==> src/rtl/cart_bus_pkg.sv <==
// Shared definitions for the cartridge bus front end and the MBC sequencer.
package cart_bus_pkg;

  // Access qualification states of the bus snooper.
  typedef enum logic [1:0] {
    IDLE,
    QUALIFY,
    ACTIVE
  } cart_bus_state_t;

  // Default trigger address nibbles: AddrLo[3:0] and AddrHi of the MBC trigger.
  localparam logic [3:0] MATCH_LO_DEFAULT = 4'h5;
  localparam logic [3:0] MATCH_HI_DEFAULT = 4'hA;

  // True when a 12-bit {hi, lo} address hits the trigger nibbles.
  function automatic logic addr_match(input logic [11:0] addr,
                                      input logic [3:0]  match_lo,
                                      input logic [3:0]  match_hi);
    return (addr[3:0] == match_lo) && (addr[11:8] == match_hi);
  endfunction

endpackage

==> src/rtl/cart_bus_snoop_sync_ff.sv <==
// Multi-stage synchroniser for a bundle of asynchronous inputs; all stages clear to 0.
module sync_ff #(
  parameter int WIDTH  = 1,
  parameter int STAGES = 2
) (
  input  logic             clk,
  input  logic             rst,
  input  logic [WIDTH-1:0] d,
  output logic [WIDTH-1:0] q
);

  logic [WIDTH-1:0] stage [STAGES];

  // Shift each raw bit through the flop chain.
  always_ff @(posedge clk or posedge rst) begin
    if (rst) begin
      for (int i = 0; i < STAGES; i++) stage[i] <= '0;
    end else begin
      stage[0] <= d;
      for (int i = 1; i < STAGES; i++) stage[i] <= stage[i-1];
    end
  end

  assign q = stage[STAGES-1];

endmodule

==> src/rtl/cart_bus_snoop.sv <==
// Cartridge bus snooper: synchronises the async bus, filters glitches, publishes qualified
// read addresses with start/end pulses, counts accesses and arms on the MBC trigger address.
module cart_bus_snoop
  import cart_bus_pkg::*;
#(
  parameter int         SYNC_STAGES = 2,
  parameter int         FILTER_LEN  = 2,
  parameter logic [3:0] MATCH_LO    = MATCH_LO_DEFAULT,
  parameter logic [3:0] MATCH_HI    = MATCH_HI_DEFAULT,
  parameter int         CNT_W       = 8
) (
  input  logic             SClk,
  input  logic             Reset,
  input  logic [7:0]       AddrLoIn,
  input  logic [3:0]       AddrHiIn,
  input  logic             nOE,
  input  logic             nSel,
  output logic [7:0]       AddrLo,
  output logic [3:0]       AddrHi,
  output logic             AccessStart,
  output logic             AccessEnd,
  output logic             MatchHit,
  output logic             Armed,
  output logic [CNT_W-1:0] AccessCount,
  output logic [CNT_W-1:0] GlitchCount
);

  localparam logic [4:0]       FILT    = 5'(FILTER_LEN);
  localparam logic [CNT_W-1:0] CNT_ONE = 1;

  // Strobes are inverted before synchronising so that the all-zero reset value of the
  // sync chain reads as "bus inactive" and cannot fake an access after reset.
  logic [13:0] raw;
  logic [13:0] synced;
  logic        act;
  logic [11:0] addr_s;

  assign raw    = {~nSel, ~nOE, AddrHiIn, AddrLoIn};
  assign act    = synced[13] & synced[12];
  assign addr_s = synced[11:0];

  sync_ff #(.WIDTH(14), .STAGES(SYNC_STAGES)) u_sync (
    .clk (SClk),
    .rst (Reset),
    .d   (raw),
    .q   (synced)
  );

  cart_bus_state_t  state, state_next;
  logic [3:0]       cnt, cnt_next;
  logic [11:0]      cand, cand_next;
  logic [7:0]       lo_next;
  logic [3:0]       hi_next;
  logic             start_next, end_next, match_next, armed_next;
  logic [CNT_W-1:0] acc_next, glitch_next;
  logic             qualify;
  logic [11:0]      qual_addr;
  logic [4:0]       cnt_inc;

  assign cnt_inc = {1'b0, cnt} + 5'd1;

  // State, filter and output registers.
  always_ff @(posedge SClk or posedge Reset) begin
    if (Reset) begin
      state       <= IDLE;
      cnt         <= '0;
      cand        <= '0;
      AddrLo      <= '0;
      AddrHi      <= '0;
      AccessStart <= 1'b0;
      AccessEnd   <= 1'b0;
      MatchHit    <= 1'b0;
      Armed       <= 1'b0;
      AccessCount <= '0;
      GlitchCount <= '0;
    end else begin
      state       <= state_next;
      cnt         <= cnt_next;
      cand        <= cand_next;
      AddrLo      <= lo_next;
      AddrHi      <= hi_next;
      AccessStart <= start_next;
      AccessEnd   <= end_next;
      MatchHit    <= match_next;
      Armed       <= armed_next;
      AccessCount <= acc_next;
      GlitchCount <= glitch_next;
    end
  end

  // Next-state logic: qualify stable reads, detect release and back-to-back address changes.
  always_comb begin
    state_next  = state;
    cnt_next    = cnt;
    cand_next   = cand;
    lo_next     = AddrLo;
    hi_next     = AddrHi;
    start_next  = 1'b0;
    end_next    = 1'b0;
    match_next  = 1'b0;
    armed_next  = Armed;
    acc_next    = AccessCount;
    glitch_next = GlitchCount;
    qualify     = 1'b0;
    qual_addr   = cand;

    case (state)
      IDLE: begin
        if (act) begin
          state_next = QUALIFY;
          cnt_next   = 4'd1;
          cand_next  = addr_s;
          if (FILT == 5'd1) begin
            qualify   = 1'b1;
            qual_addr = addr_s;
          end
        end
      end
      QUALIFY: begin
        if (!act) begin
          state_next = IDLE;
          if (!(&GlitchCount)) glitch_next = GlitchCount + CNT_ONE;
        end else if (addr_s != cand) begin
          cand_next = addr_s;
          cnt_next  = 4'd1;
          if (FILT == 5'd1) begin
            qualify   = 1'b1;
            qual_addr = addr_s;
          end
        end else begin
          cnt_next = cnt_inc[3:0];
          if (cnt_inc >= FILT) begin
            qualify   = 1'b1;
            qual_addr = cand;
          end
        end
      end
      ACTIVE: begin
        if (!act) begin
          state_next = IDLE;
          end_next   = 1'b1;
        end else if (addr_s != {AddrHi, AddrLo}) begin
          // Strobes held while the address moved: close this read, start qualifying the next.
          state_next = QUALIFY;
          end_next   = 1'b1;
          cand_next  = addr_s;
          cnt_next   = 4'd1;
        end
      end
      default: state_next = IDLE;
    endcase

    if (qualify) begin
      state_next = ACTIVE;
      lo_next    = qual_addr[7:0];
      hi_next    = qual_addr[11:8];
      start_next = 1'b1;
      if (!(&AccessCount)) acc_next = AccessCount + CNT_ONE;
      match_next = addr_match(qual_addr, MATCH_LO, MATCH_HI);
      if (match_next) armed_next = 1'b1;
    end
  end

endmodule

==> config.mk <==
export PLATFORM = asap7
export DESIGN_NAME = cart_bus_snoop
export DESIGN_NICKNAME = d
export VERILOG_FILES = /design/src/rtl/cart_bus_pkg.sv /design/src/rtl/cart_bus_snoop_sync_ff.sv /design/src/rtl/cart_bus_snoop.sv
export SDC_FILE = /design/constraint.sdc
export NUM_CORES = 1
export LEC_CHECK = 0
export BUFFER_PORTS_ARGS = -buffer_cell BUFx3_ASAP7_75t_R
export CAP_MARGIN = 25
export CORE_ASPECT_RATIO = 0.6
export CORE_MARGIN = 1
export CORE_UTILIZATION = 58
export CORNER = BC
export DETAILED_ROUTE_END_ITERATION = 12
export HOLD_SLACK_MARGIN = 8.0
export PLACE_DENSITY = 0.81
export SLEW_MARGIN = 0
export SYNTH_ARGS = -nofsm -noshare
export SYNTH_HDL_FRONTEND = slang
export SYNTH_SLANG_ARGS = --single-unit
==> constraint.sdc <==
# times in ps, capacitances in fF
create_clock -name SClk -period 290 [get_ports SClk]
set_input_delay 29 -clock SClk [delete_from_list [all_inputs] [get_ports SClk]]
set_output_delay 29 -clock SClk [all_outputs]
set_load 0.5 [all_outputs]
==> impl_metrics.json, run 1 <==
{
  "outcome": "complete, no violations",
  "rsz0062_at_grt": "no",
  "clock_latency_ps": 48,
  "fin_setup_tns_ps": 0,
  "ant_nets": 0,
  "grt_pass1_wl_um": 1500,
  "irDropWorstVdd_uv": 3190,
  "fmax_ghz": 3.79,
  "synth_flop_cell": "DFFASRHQNx1",
  "viasPerCell": 6.36,
  "die_h_um": 9.25,
  "die_w_um": 14.1,
  "area_delta_synth_final_pct": 27.9,
  "relSlewSlack_pct": 59.8,
  "ys_types": 28,
  "synth_top_area_cell": "DFFASRHQNx1",
  "die_area_um2": 130,
  "row_count": 26,
  "cts_tree": "built",
  "critPathRequiredTime_ps": 324,
  "p_leak_nw": 31.9,
  "syn_inst": 304,
  "cts_root_buffer": "BUFx4",
  "drt_iter0_drc": 105,
  "cp_max_fo": 9,
  "post-route-drc-count": 0,
  "cp.arrival_ps": 298,
  "clockBufferDepth": 2,
  "synth_seq_area_share_pct": 58.2,
  "io_pins": 48,
  "first_pass_iters": 4,
  "synth_area_um2": 50.8,
  "numCtsBuffers": 9,
  "period_share_pct": 90.9,
  "path_clk_slew_ps": 17,
  "start_kind": "flop",
  "post_cts_resized": 0,
  "path_class": "flop to flop",
  "drv_slew": 0,
  "whs_ps": 9.01,
  "hold_class": "input pin to asynchronous set/reset pin",
  "hold_viol_final": 0,
  "startpoint": "cand[8]",
  "end_kind": "flop",
  "critPathCapture": "AddrLo[7]",
  "yosysMostFrequentCell": "DFFASRHQNx1",
  "clock_skew_ps": 4.08,
  "pwr_density_cell_nw_per_um2": 12300,
  "grt_use_total_pct": 9.15,
  "core_um2": 84.5,
  "grt_overflow": 0,
  "final_cells": 540,
  "dpl_cell_area_um2": 60.0,
  "rr_worst_depth": 7,
  "start_util_pct": 60.1,
  "worst_slew_pin_slew_ps": 129,
  "drive_above_1_share_pct": 36.1,
  "synth_warnings": 1,
  "via_count": 3432,
  "dp_cells": 481,
  "portBuffers": 47,
  "ys_ff_latch": 78,
  "async_flop_share_pct": 100,
  "h-tree-depth": 3,
  "grt_pass1_vias": 3103,
  "routedWlPerCell_um": 1.71,
  "fin_area_um2": 64.9,
  "yosys-top-cells-count": "DFFASRHQNx1, INVx1, OA21x2, NAND2x1, XOR2x2",
  "worstReg2RegStart": "cand[8]",
  "synthTopCellsByArea": "DFFASRHQNx1, XOR2x2, INVx1",
  "ff2ff_setup_slack_ps": 26,
  "num-nets-final": 499,
  "totalWireLength_um": 925,
  "setup-violations-final": 0,
  "place.gp.congestion": 0.564,
  "period_minus_slack_ps": 264,
  "cap_violations": 0,
  "antennaDiodeCount": 0,
  "syn_area_per_cell_um2": 0.167,
  "grt_max_degree": 79,
  "synth_top_area_share_pct": 58.2,
  "r2r_end": "AddrLo[7]",
  "cts.sinks": 78,
  "post-dp-hpwl_um": 667
}
kinds of logic after synthesis:
family | share of synthesized area, %
buf+inv | 6.12
simple gates | 14.4
compound gates | 11.3
other cells | 0.0862
flops | 58.2
xor+xnor | 9.85
through the flow:
stage | utilization, % | setup WS, ps | total power, W
after floorplan | - | 54.3 | 0.000470
after global placement | 70.9 | 37.4 | 0.000508
after detailed placement | 70.9 | 32.2 | 0.000512
after CTS | 76.8 | 28.9 | 0.000799
after global routing | 76.8 | 22.9 | 0.000820
final | 76.8 | 26.3 | 0.000798
state kept, by name, indices dropped and copies added (netlist names):
| name | cells |
|---|---|
| AccessStart | 1 |
| AddrHi | 4 |
| GlitchCount | 8 |
| MatchHit | 1 |
| u_sync.q | 14 |
| cand | 12 |
| cnt | 4 |
| Armed | 1 |
| state | 2 |
| AccessEnd | 1 |
| AccessCount | 8 |
| AddrLo | 8 |
| u_sync.stage | 14 |
worst min path at each step:
stage,from,end,slack [ps]
floorplan,AddrLoIn[0],u_sync.stage[14],19
global placement,AddrHiIn[0],u_sync.stage[22],29
detailed placement,AddrHiIn[3],u_sync.stage[25],29
CTS,AddrHiIn[2],u_sync.stage[24],12
global route,Reset,u_sync.stage[27],9
finish,Reset,u_sync.stage[27],9
metal layers:
layer,vias up,track usage [%],wire [µm]
M7,-,0,0
M6,0,0,0
M5,0,2.39,24
M4,38,4.58,125
M3,265,17.1,449
M2,1873,21.3,326
M1,1256,-,-
area by class of cell:
cell class / instances / area (µm²)
sequential: 78 / 29.6
fill: 392 / 19.6
multi-input combinational: 159 / 18.1
timing repair buffer: 97 / 7.92
tie: 78 / 3.41
inverter: 60 / 2.64
tap: 52 / 1.52
clock buffer: 12 / 1.50
clock inverter: 4 / 0.335
placed cells by master (no fill, tap or decap), types with 10 or more instances in the layout:
| cell | count |
|---|---|
| XOR2x2 | 18 |
| OA21x2 | 22 |
| INVx1 | 59 |
| AND3x1 | 13 |
| OR3x1 | 10 |
| NAND2x1 | 18 |
| BUFx3 | 53 |
| BUFx2 | 43 |
| XNOR2x2 | 11 |
| TIEHIx1 | 78 |
| AOI21x1 | 11 |
| DFFASRHQNx1 | 78 |
critical path, stage by stage (launching register included):
cell and delay [ps]:
DFFASRHQNx1 55, XOR2x2 26, AO221x1 22, OR4x1 29, OR5x1 57, BUFx3 31, NAND2x1 10, OA21x2 17
power by group:
| group | leakage, nW | internal [W] | switching (W) | total (W) |
|---|---|---|---|---|
| logic | 21.7 | 0.0000878 | 0.0000660 | 0.000154 |
| clock network | 1.46 | 0.000136 | 0.000144 | 0.000280 |
| registers | 8.71 | 0.000328 | 0.0000362 | 0.000364 |
| total | 31.9 | 0.000552 | 0.000246 | 0.000798 |
what timing repair did:
| item | CTS | global route |
|---|---|---|
| endpoints found under the setup margin | 0 | 0 |
| setup buffers | 0 | 0 |
| endpoints found under the hold margin | 37 | 0 |
| hold buffers | 43 | 0 |
Note: power is estimated with default switching activity, not from simulation.
==> inputs of run 2 (changes only) <==
--- a/config.mk
+++ b/config.mk
@@ -5,15 +5,16 @@
 export SDC_FILE = /design/constraint.sdc
 export NUM_CORES = 1
 export LEC_CHECK = 0
+export ABC_AREA = 1
 export BUFFER_PORTS_ARGS = -buffer_cell BUFx3_ASAP7_75t_R
 export CAP_MARGIN = 25
 export CORE_ASPECT_RATIO = 0.6
 export CORE_MARGIN = 1
-export CORE_UTILIZATION = 58
+export CORE_UTILIZATION = 60
 export CORNER = BC
 export DETAILED_ROUTE_END_ITERATION = 12
 export HOLD_SLACK_MARGIN = 8.0
-export PLACE_DENSITY = 0.81
+export PLACE_DENSITY = 0.82
 export SLEW_MARGIN = 0
 export SYNTH_ARGS = -nofsm -noshare
 export SYNTH_HDL_FRONTEND = slang
==> run 2 against run 1 <==
Register-to-register slack better by 13 ps. First-iteration DRC count shrank 18%. Sequential share of layout area is 8.6 points lower. Sequential power fell by 3%. Setup slack improved by 13 ps. Worst hold slack better by 3.1 ps. Non-clock buffer count unchanged. Maximum frequency up 5.1%. Flip-flop and latch count is the same. Clock skew is 0.64 ps lower. Via count increased by 25%. Clock power is 2% lower. Critical endpoint is now AccessCount[5]. Largest power group unchanged.
==> impl_metrics.json, run 2 <==
{
  "drive_above_1_share_pct": 33.2,
  "yosysMostFrequentCell": "DFFASRHQNx1",
  "postCtsHoldBufs": 43,
  "path_clk_slew_ps": 21,
  "grt_overflow": 0,
  "rsz0062_at_grt": "no",
  "clock_latency_ps": 48,
  "synth_warnings": 1,
  "critPathRequiredTime_ps": 333,
  "syn_inst": 440,
  "end_kind": "flop",
  "grt_pass1_vias": 4063,
  "first_pass_iters": 2,
  "cts_root_buffer": "BUFx4",
  "antennaDiodeCount": 0,
  "cts.sinks": 78,
  "layout_common_cells": "DFFASRHQNx1, TIEHIx1, INVx1",
  "synth_area_um2": 66.4,
  "regArea_um2": 29.6,
  "synthTopCellsByArea": "DFFASRHQNx1, OAI21x1, NAND2x1",
  "post-route-drc-count": 0,
  "fin_setup_tns_ps": 0,
  "die_area_um2": 158,
  "syn_area_per_cell_um2": 0.151,
  "totalWireLength_um": 1190,
  "io_pins": 48,
  "relSlewSlack_pct": 64.2,
  "synth-simple-area-share_pct": 28.8,
  "row_count": 29,
  "drv_slew": 0,
  "die_w_um": 15.6,
  "post_cts_resized": 0,
  "fmax_ghz": 3.99,
  "post-dp-hpwl_um": 874,
  "ys_types": 33,
  "cp_max_fo": 16,
  "synth_top_area_share_pct": 44.5,
  "core_um2": 106,
  "clockBufferDepth": 2,
  "portBuffers": 47,
  "synth_seq_area_share_pct": 44.5,
  "ys_ff_latch": 78,
  "routedWlPerCell_um": 1.76,
  "drt_iter0_drc": 86,
  "start_kind": "flop",
  "setup-violations-final": 0,
  "cp.arrival_ps": 294,
  "post_cts.repair.setup_buffers": 0,
  "synth_flop_cell": "DFFASRHQNx1",
  "p_leak_nw": 40.5,
  "yosys-top-cells-count": "DFFASRHQNx1, INVx1, NAND2x1, NOR2x1, OAI21x1",
  "grt_use_total_pct": 9.76,
  "via_count": 4277,
  "pwr_density_cell_nw_per_um2": 10700,
  "place.gp.congestion": 0.573,
  "cap_violations": 0,
  "multi_input_area_um2": 31.2,
  "worst_slew_pin_slew_ps": 114,
  "numCtsBuffers": 9,
  "synth_top_area_cell": "DFFASRHQNx1",
  "period_share_pct": 86.5,
  "irDropWorstVdd_uv": 4030,
  "path_class": "flop to flop",
  "clock_skew_ps": 3.45,
  "outcome": "complete, no violations",
  "async_flop_share_pct": 100,
  "cts_tree": "built",
  "synthXorXnorAreaFrac_pct": 8.73,
  "synth_fa_ha_area_share_pct": 0,
  "period_minus_slack_ps": 251,
  "slowest_delay_ps": 67,
  "area_delta_synth_final_pct": 20.4,
  "grt_max_degree": 50,
  "fillers": 467,
  "viasPerCell": 6.31,
  "cp_slowest_cell": "DFFASRHQNx1",
  "num-nets-final": 631,
  "h-tree-depth": 3,
  "synth_comb_area_leader": "simple AND/OR/NAND/NOR gates",
  "final_util_pct": 75.4,
  "hold_viol_final": 0,
  "cp_cell_sequence": "INVx4 > NOR2x2 > NOR2x2 > NAND2x2 > NOR2x2 > NAND2x2 > NOR3x2 > BUFx3 > NAND3x1 > NAND2x2",
  "grt_pass1_wl_um": 1960,
  "ant_nets": 0,
  "start_util_pct": 62.6,
  "die_h_um": 10.2,
  "hold_class": "input pin to flop",
  "synth-compound-area-share_pct": 9.33
}
run 2: final cells by class:
cell class | instances | share of cell area, %
inverter | 91 | 5.40
clock inverter | 5 | 0.875
tie | 78 | 4.27
multi-input combinational | 260 | 39.0
timing repair buffer | 97 | 9.88
clock buffer | 11 | 1.53
tap | 58 | 2.11
sequential | 78 | 37.0
run 2: cells by family (layout without fill, tap and decap cells):
group           Yosys count  count (layout)
simple gates            170             170
buf+inv                 101             204
compound gates           54              54
flops                    78              78
other cells               1              78
xor+xnor                 36              36
run 2: critical path: cells and delay by family, from the launching register on:
family / cells / cell delay, ps
AND/OR/NAND/NOR: 8 / 122
flip-flops: 1 / 67
buffers and inverters: 2 / 46
run 2: power by group:
| part | switching (W) | total, W | internal (W) | leakage (nW) |
|---|---|---|---|---|
| Sequential | 0.0000317 | 0.000353 | 0.000321 | 8.59 |
| Combinational | 0.000128 | 0.000233 | 0.000105 | 30.6 |
| Clock | 0.000158 | 0.000273 | 0.000115 | 1.34 |
run 2: stage by stage:
step                setup WS, ps  area (µm²)  std cells  hold slack (ps)  total power (W)
floorplan                   79.0        69.8        517             19.0         0.000536
global placement            50.5        74.8        618             29.2         0.000575
CTS                         44.1        79.9        677             8.89         0.000859
global route                32.6        80.0        678             10.8         0.000883
finish                      39.2        80.0        678             12.1         0.000860
detailed placement          47.7        74.8        618             29.2         0.000580
run 2: path summary, 6_finish.rpt:
path                       depth (start not counted)                to              from  slack [ps]
hold reg to reg                                    1       u_sync.q[1]  u_sync.stage[15]          28
setup / recovery                                  10    AccessCount[5]       u_sync.q[0]          39
min in group asynchronous                          4  u_sync.stage[27]             Reset          20
setup reg to reg                                  10    AccessCount[5]       u_sync.q[0]          39
hold / removal                                     4  u_sync.stage[24]       AddrHiIn[2]          12
max in group asynchronous                          5          state[1]             Reset         188
run 2: routing by layer:
layer / vias to the layer above / wire length, µm / GRT usage, %
M7: - / 0 / 0
M6: 0 / 0 / 0
M5: 2 / 27 / 1.95
M4: 42 / 156 / 3.86
M3: 270 / 568 / 18.8
M2: 2369 / 437 / 23.2
M1: 1594 / - / -
==> inputs of run 3 (changes only) <==
--- a/config.mk
+++ b/config.mk
@@ -8,7 +8,6 @@
 export ABC_AREA = 1
 export BUFFER_PORTS_ARGS = -buffer_cell BUFx3_ASAP7_75t_R
 export CAP_MARGIN = 25
-export CORE_ASPECT_RATIO = 0.6
 export CORE_MARGIN = 1
 export CORE_UTILIZATION = 60
 export CORNER = BC
==> constraint.sdc (replaced) <==
# times in ps, capacitances in fF
create_clock -name SClk -period 255 [get_ports SClk]
set_input_delay 25.5 -clock SClk [delete_from_list [all_inputs] [get_ports SClk]]
set_output_delay 25.5 -clock SClk [all_outputs]
set_load 0.5 [all_outputs]
==> run 3 against run 2 <==
Worst hold slack worse by 3.0 ps. Critical endpoint is now cnt[3]. Via count is 3.5% lower. Power is 10% higher. Sequential power is 13% higher.
==> impl_metrics.json, run 3 (synthesis results as in run 2) <==
{
  "end_kind": "flop",
  "drive_above_1_share_pct": 34.6,
  "worst_slew_pin_slew_ps": 107,
  "grt_max_degree": 34,
  "pwr_density_cell_nw_per_um2": 11700,
  "wl_m2_um": 392,
  "area_delta_synth_final_pct": 22.3,
  "cp_max_fo": 15,
  "r2r_end": "cnt[3]",
  "ant_nets": 0,
  "dpl_cell_area_um2": 75.9,
  "cts.sinks": 78,
  "drt_iter0_drc": 61,
  "post-route-drc-count": 0,
  "clock_latency_ps": 48,
  "num-nets-final": 646,
  "hold_class": "input pin to asynchronous set/reset pin",
  "drv_slew": 0,
  "sequentialPowerShare_pct": 42.1,
  "internal-power_w": 0.000611,
  "fmax_ghz": 4.36,
  "post_cts.repair.setup_buffers": 0,
  "outcome": "complete, no violations",
  "critPathCapture": "cnt[3]",
  "setup_ws_ps": 25.7,
  "relSlewSlack_pct": 66.7,
  "path_class": "flop to flop",
  "dr_wl_m4_um": 88,
  "fin_area_um2": 81.2,
  "viasPerCell": 5.82,
  "cts_root_buffer": "BUFx2",
  "rsz0062_at_grt": "no",
  "row_count": 38,
  "post-dp-hpwl_um": 825,
  "postCtsHoldBufs": 47,
  "start_util_pct": 61.8,
  "post_cts_resized": 0,
  "totalWireLength_um": 1110,
  "switching_share_pct": 35.5,
  "ff2ff_setup_slack_ps": 26,
  "worstReg2RegStart": "u_sync.q[6]",
  "critPathRequiredTime_ps": 289,
  "layout_common_cells": "DFFASRHQNx1, TIEHIx1, INVx1",
  "period_share_pct": 89.9,
  "period_minus_slack_ps": 229,
  "grt_pass1_vias": 4062,
  "cts_tree": "built",
  "irDropWorstVdd_uv": 4450,
  "rr_worst_depth": 8,
  "clockBufferDepth": 2,
  "routedWlPerCell_um": 1.56,
  "die_w_um": 12.5,
  "cp_slowest_cell": "DFFASRHQNx1",
  "grt_use_total_pct": 9.23,
  "first_pass_iters": 2,
  "p_clk_share_pct": 29.5,
  "multi_input_area_um2": 31.2,
  "post-place-ws_ps": 32.7,
  "die_h_um": 12.5,
  "cp.arrival_ps": 263,
  "switching_power_w": 0.000336,
  "slowest_delay_ps": 69,
  "timing.critical_path.mode_cell": "NOR2x1",
  "io_pins": 48,
  "die_area_um2": 157,
  "p_leak_nw": 41.3,
  "dr_wl_m3_um": 585,
  "numCtsBuffers": 9,
  "h-tree-depth": 3,
  "via_count": 4129,
  "hold_viol_final": 0,
  "startpoint": "u_sync.q[6]",
  "core_um2": 107,
  "grt_pass1_wl_um": 1840,
  "setup-violations-final": 0,
  "antennaDiodeCount": 0,
  "clock_skew_ps": 5.08,
  "path_clk_slew_ps": 26,
  "portBuffers": 47,
  "cp_cell_sequence": "XOR2x1 > NOR2x1 > NAND3x1 > NOR2x1 > AOI21x1 > BUFx3 > OR2x2 > NAND2x1",
  "cap_violations": 0,
  "start_kind": "flop",
  "grt_overflow": 0,
  "whs_ps": 9.10,
  "p_comb_share_pct": 28.4,
  "fin_setup_tns_ps": 0,
  "fillers": 520,
  "regArea_um2": 29.6,
  "place.gp.congestion": 0.627
}
run 3: changes by cell type in the layout (fill, tap and decap cells not counted):
| cell | previous run | this run |
|---|---|---|
| CKINVDCx5p33 | 1 | 0 |
| BUFx4 | 9 | 0 |
| BUFx8 | 0 | 1 |
| BUFx3 | 52 | 58 |
| BUFx2 | 45 | 62 |
| BUFx12 | 1 | 2 |
| INVx5 | 2 | 0 |
run 3: power by group through the flow:
stage / Sequential [W] / Combinational, W / Clock (W)
finish: 0.000399 / 0.000269 / 0.000279
global route: 0.000401 / 0.000282 / 0.000295
CTS: 0.000399 / 0.000267 / 0.000281
detailed placement: 0.000409 / 0.000251 / 0
global placement: 0.000408 / 0.000247 / 0
floorplan: 0.000407 / 0.000202 / 0
run 3: worst max-delay path: cells and delay by family (launching register included):
kind,cells,cell delay [ps]
AO/OA/AOI/OAI,1,9
XOR/XNOR,1,28
buffers and inverters,1,32
flip-flops,1,69
AND/OR/NAND/NOR,5,74
run 3: layout make-up:
class                   count  share of cell area [%]
clock buffers              12                    1.60
clock inverters             2                   0.215
inverters                  91                    5.31
multi-input cells         260                    38.4
flip-flops and latches     78                    36.4
well taps                  76                    2.73
tie cells                  78                    4.20
repair buffers            112                    11.2
run 3: how the worst min path moves through the flow:
| stage | startpoint | slack [ps] | endpoint |
|---|---|---|---|
| 3_5_place_dp | AddrLoIn[5] | 26 | u_sync.stage[19] |
| 2_1_floorplan | AddrLoIn[0] | 16 | u_sync.stage[14] |
| 5_1_grt | AddrLoIn[0] | 8 | u_sync.stage[14] |
| 6_report | Reset | 9 | u_sync.stage[21] |
| 3_3_place_gp | AddrHiIn[1] | 26 | u_sync.stage[23] |
| 4_1_cts | AddrLoIn[6] | 8 | u_sync.stage[20] |
run 3: per-layer routing:
metal | part of all wire (%) | track usage (%)
M7 | 0 | 0
M6 | 0 | 0
M5 | 3.5 | 3.50
M4 | 8.0 | 2.16
M3 | 53 | 19.3
M2 | 35 | 20.3
run 3: per-stage QoR:
stage	std cells	utilization, %	power (W)
final	709	75.6	0.000948
after global routing	709	75.6	0.000978
after CTS	703	75.2	0.000947
after detailed placement	642	70.6	0.000660
after global placement	642	70.6	0.000656
after floorplan	517	-	0.000610
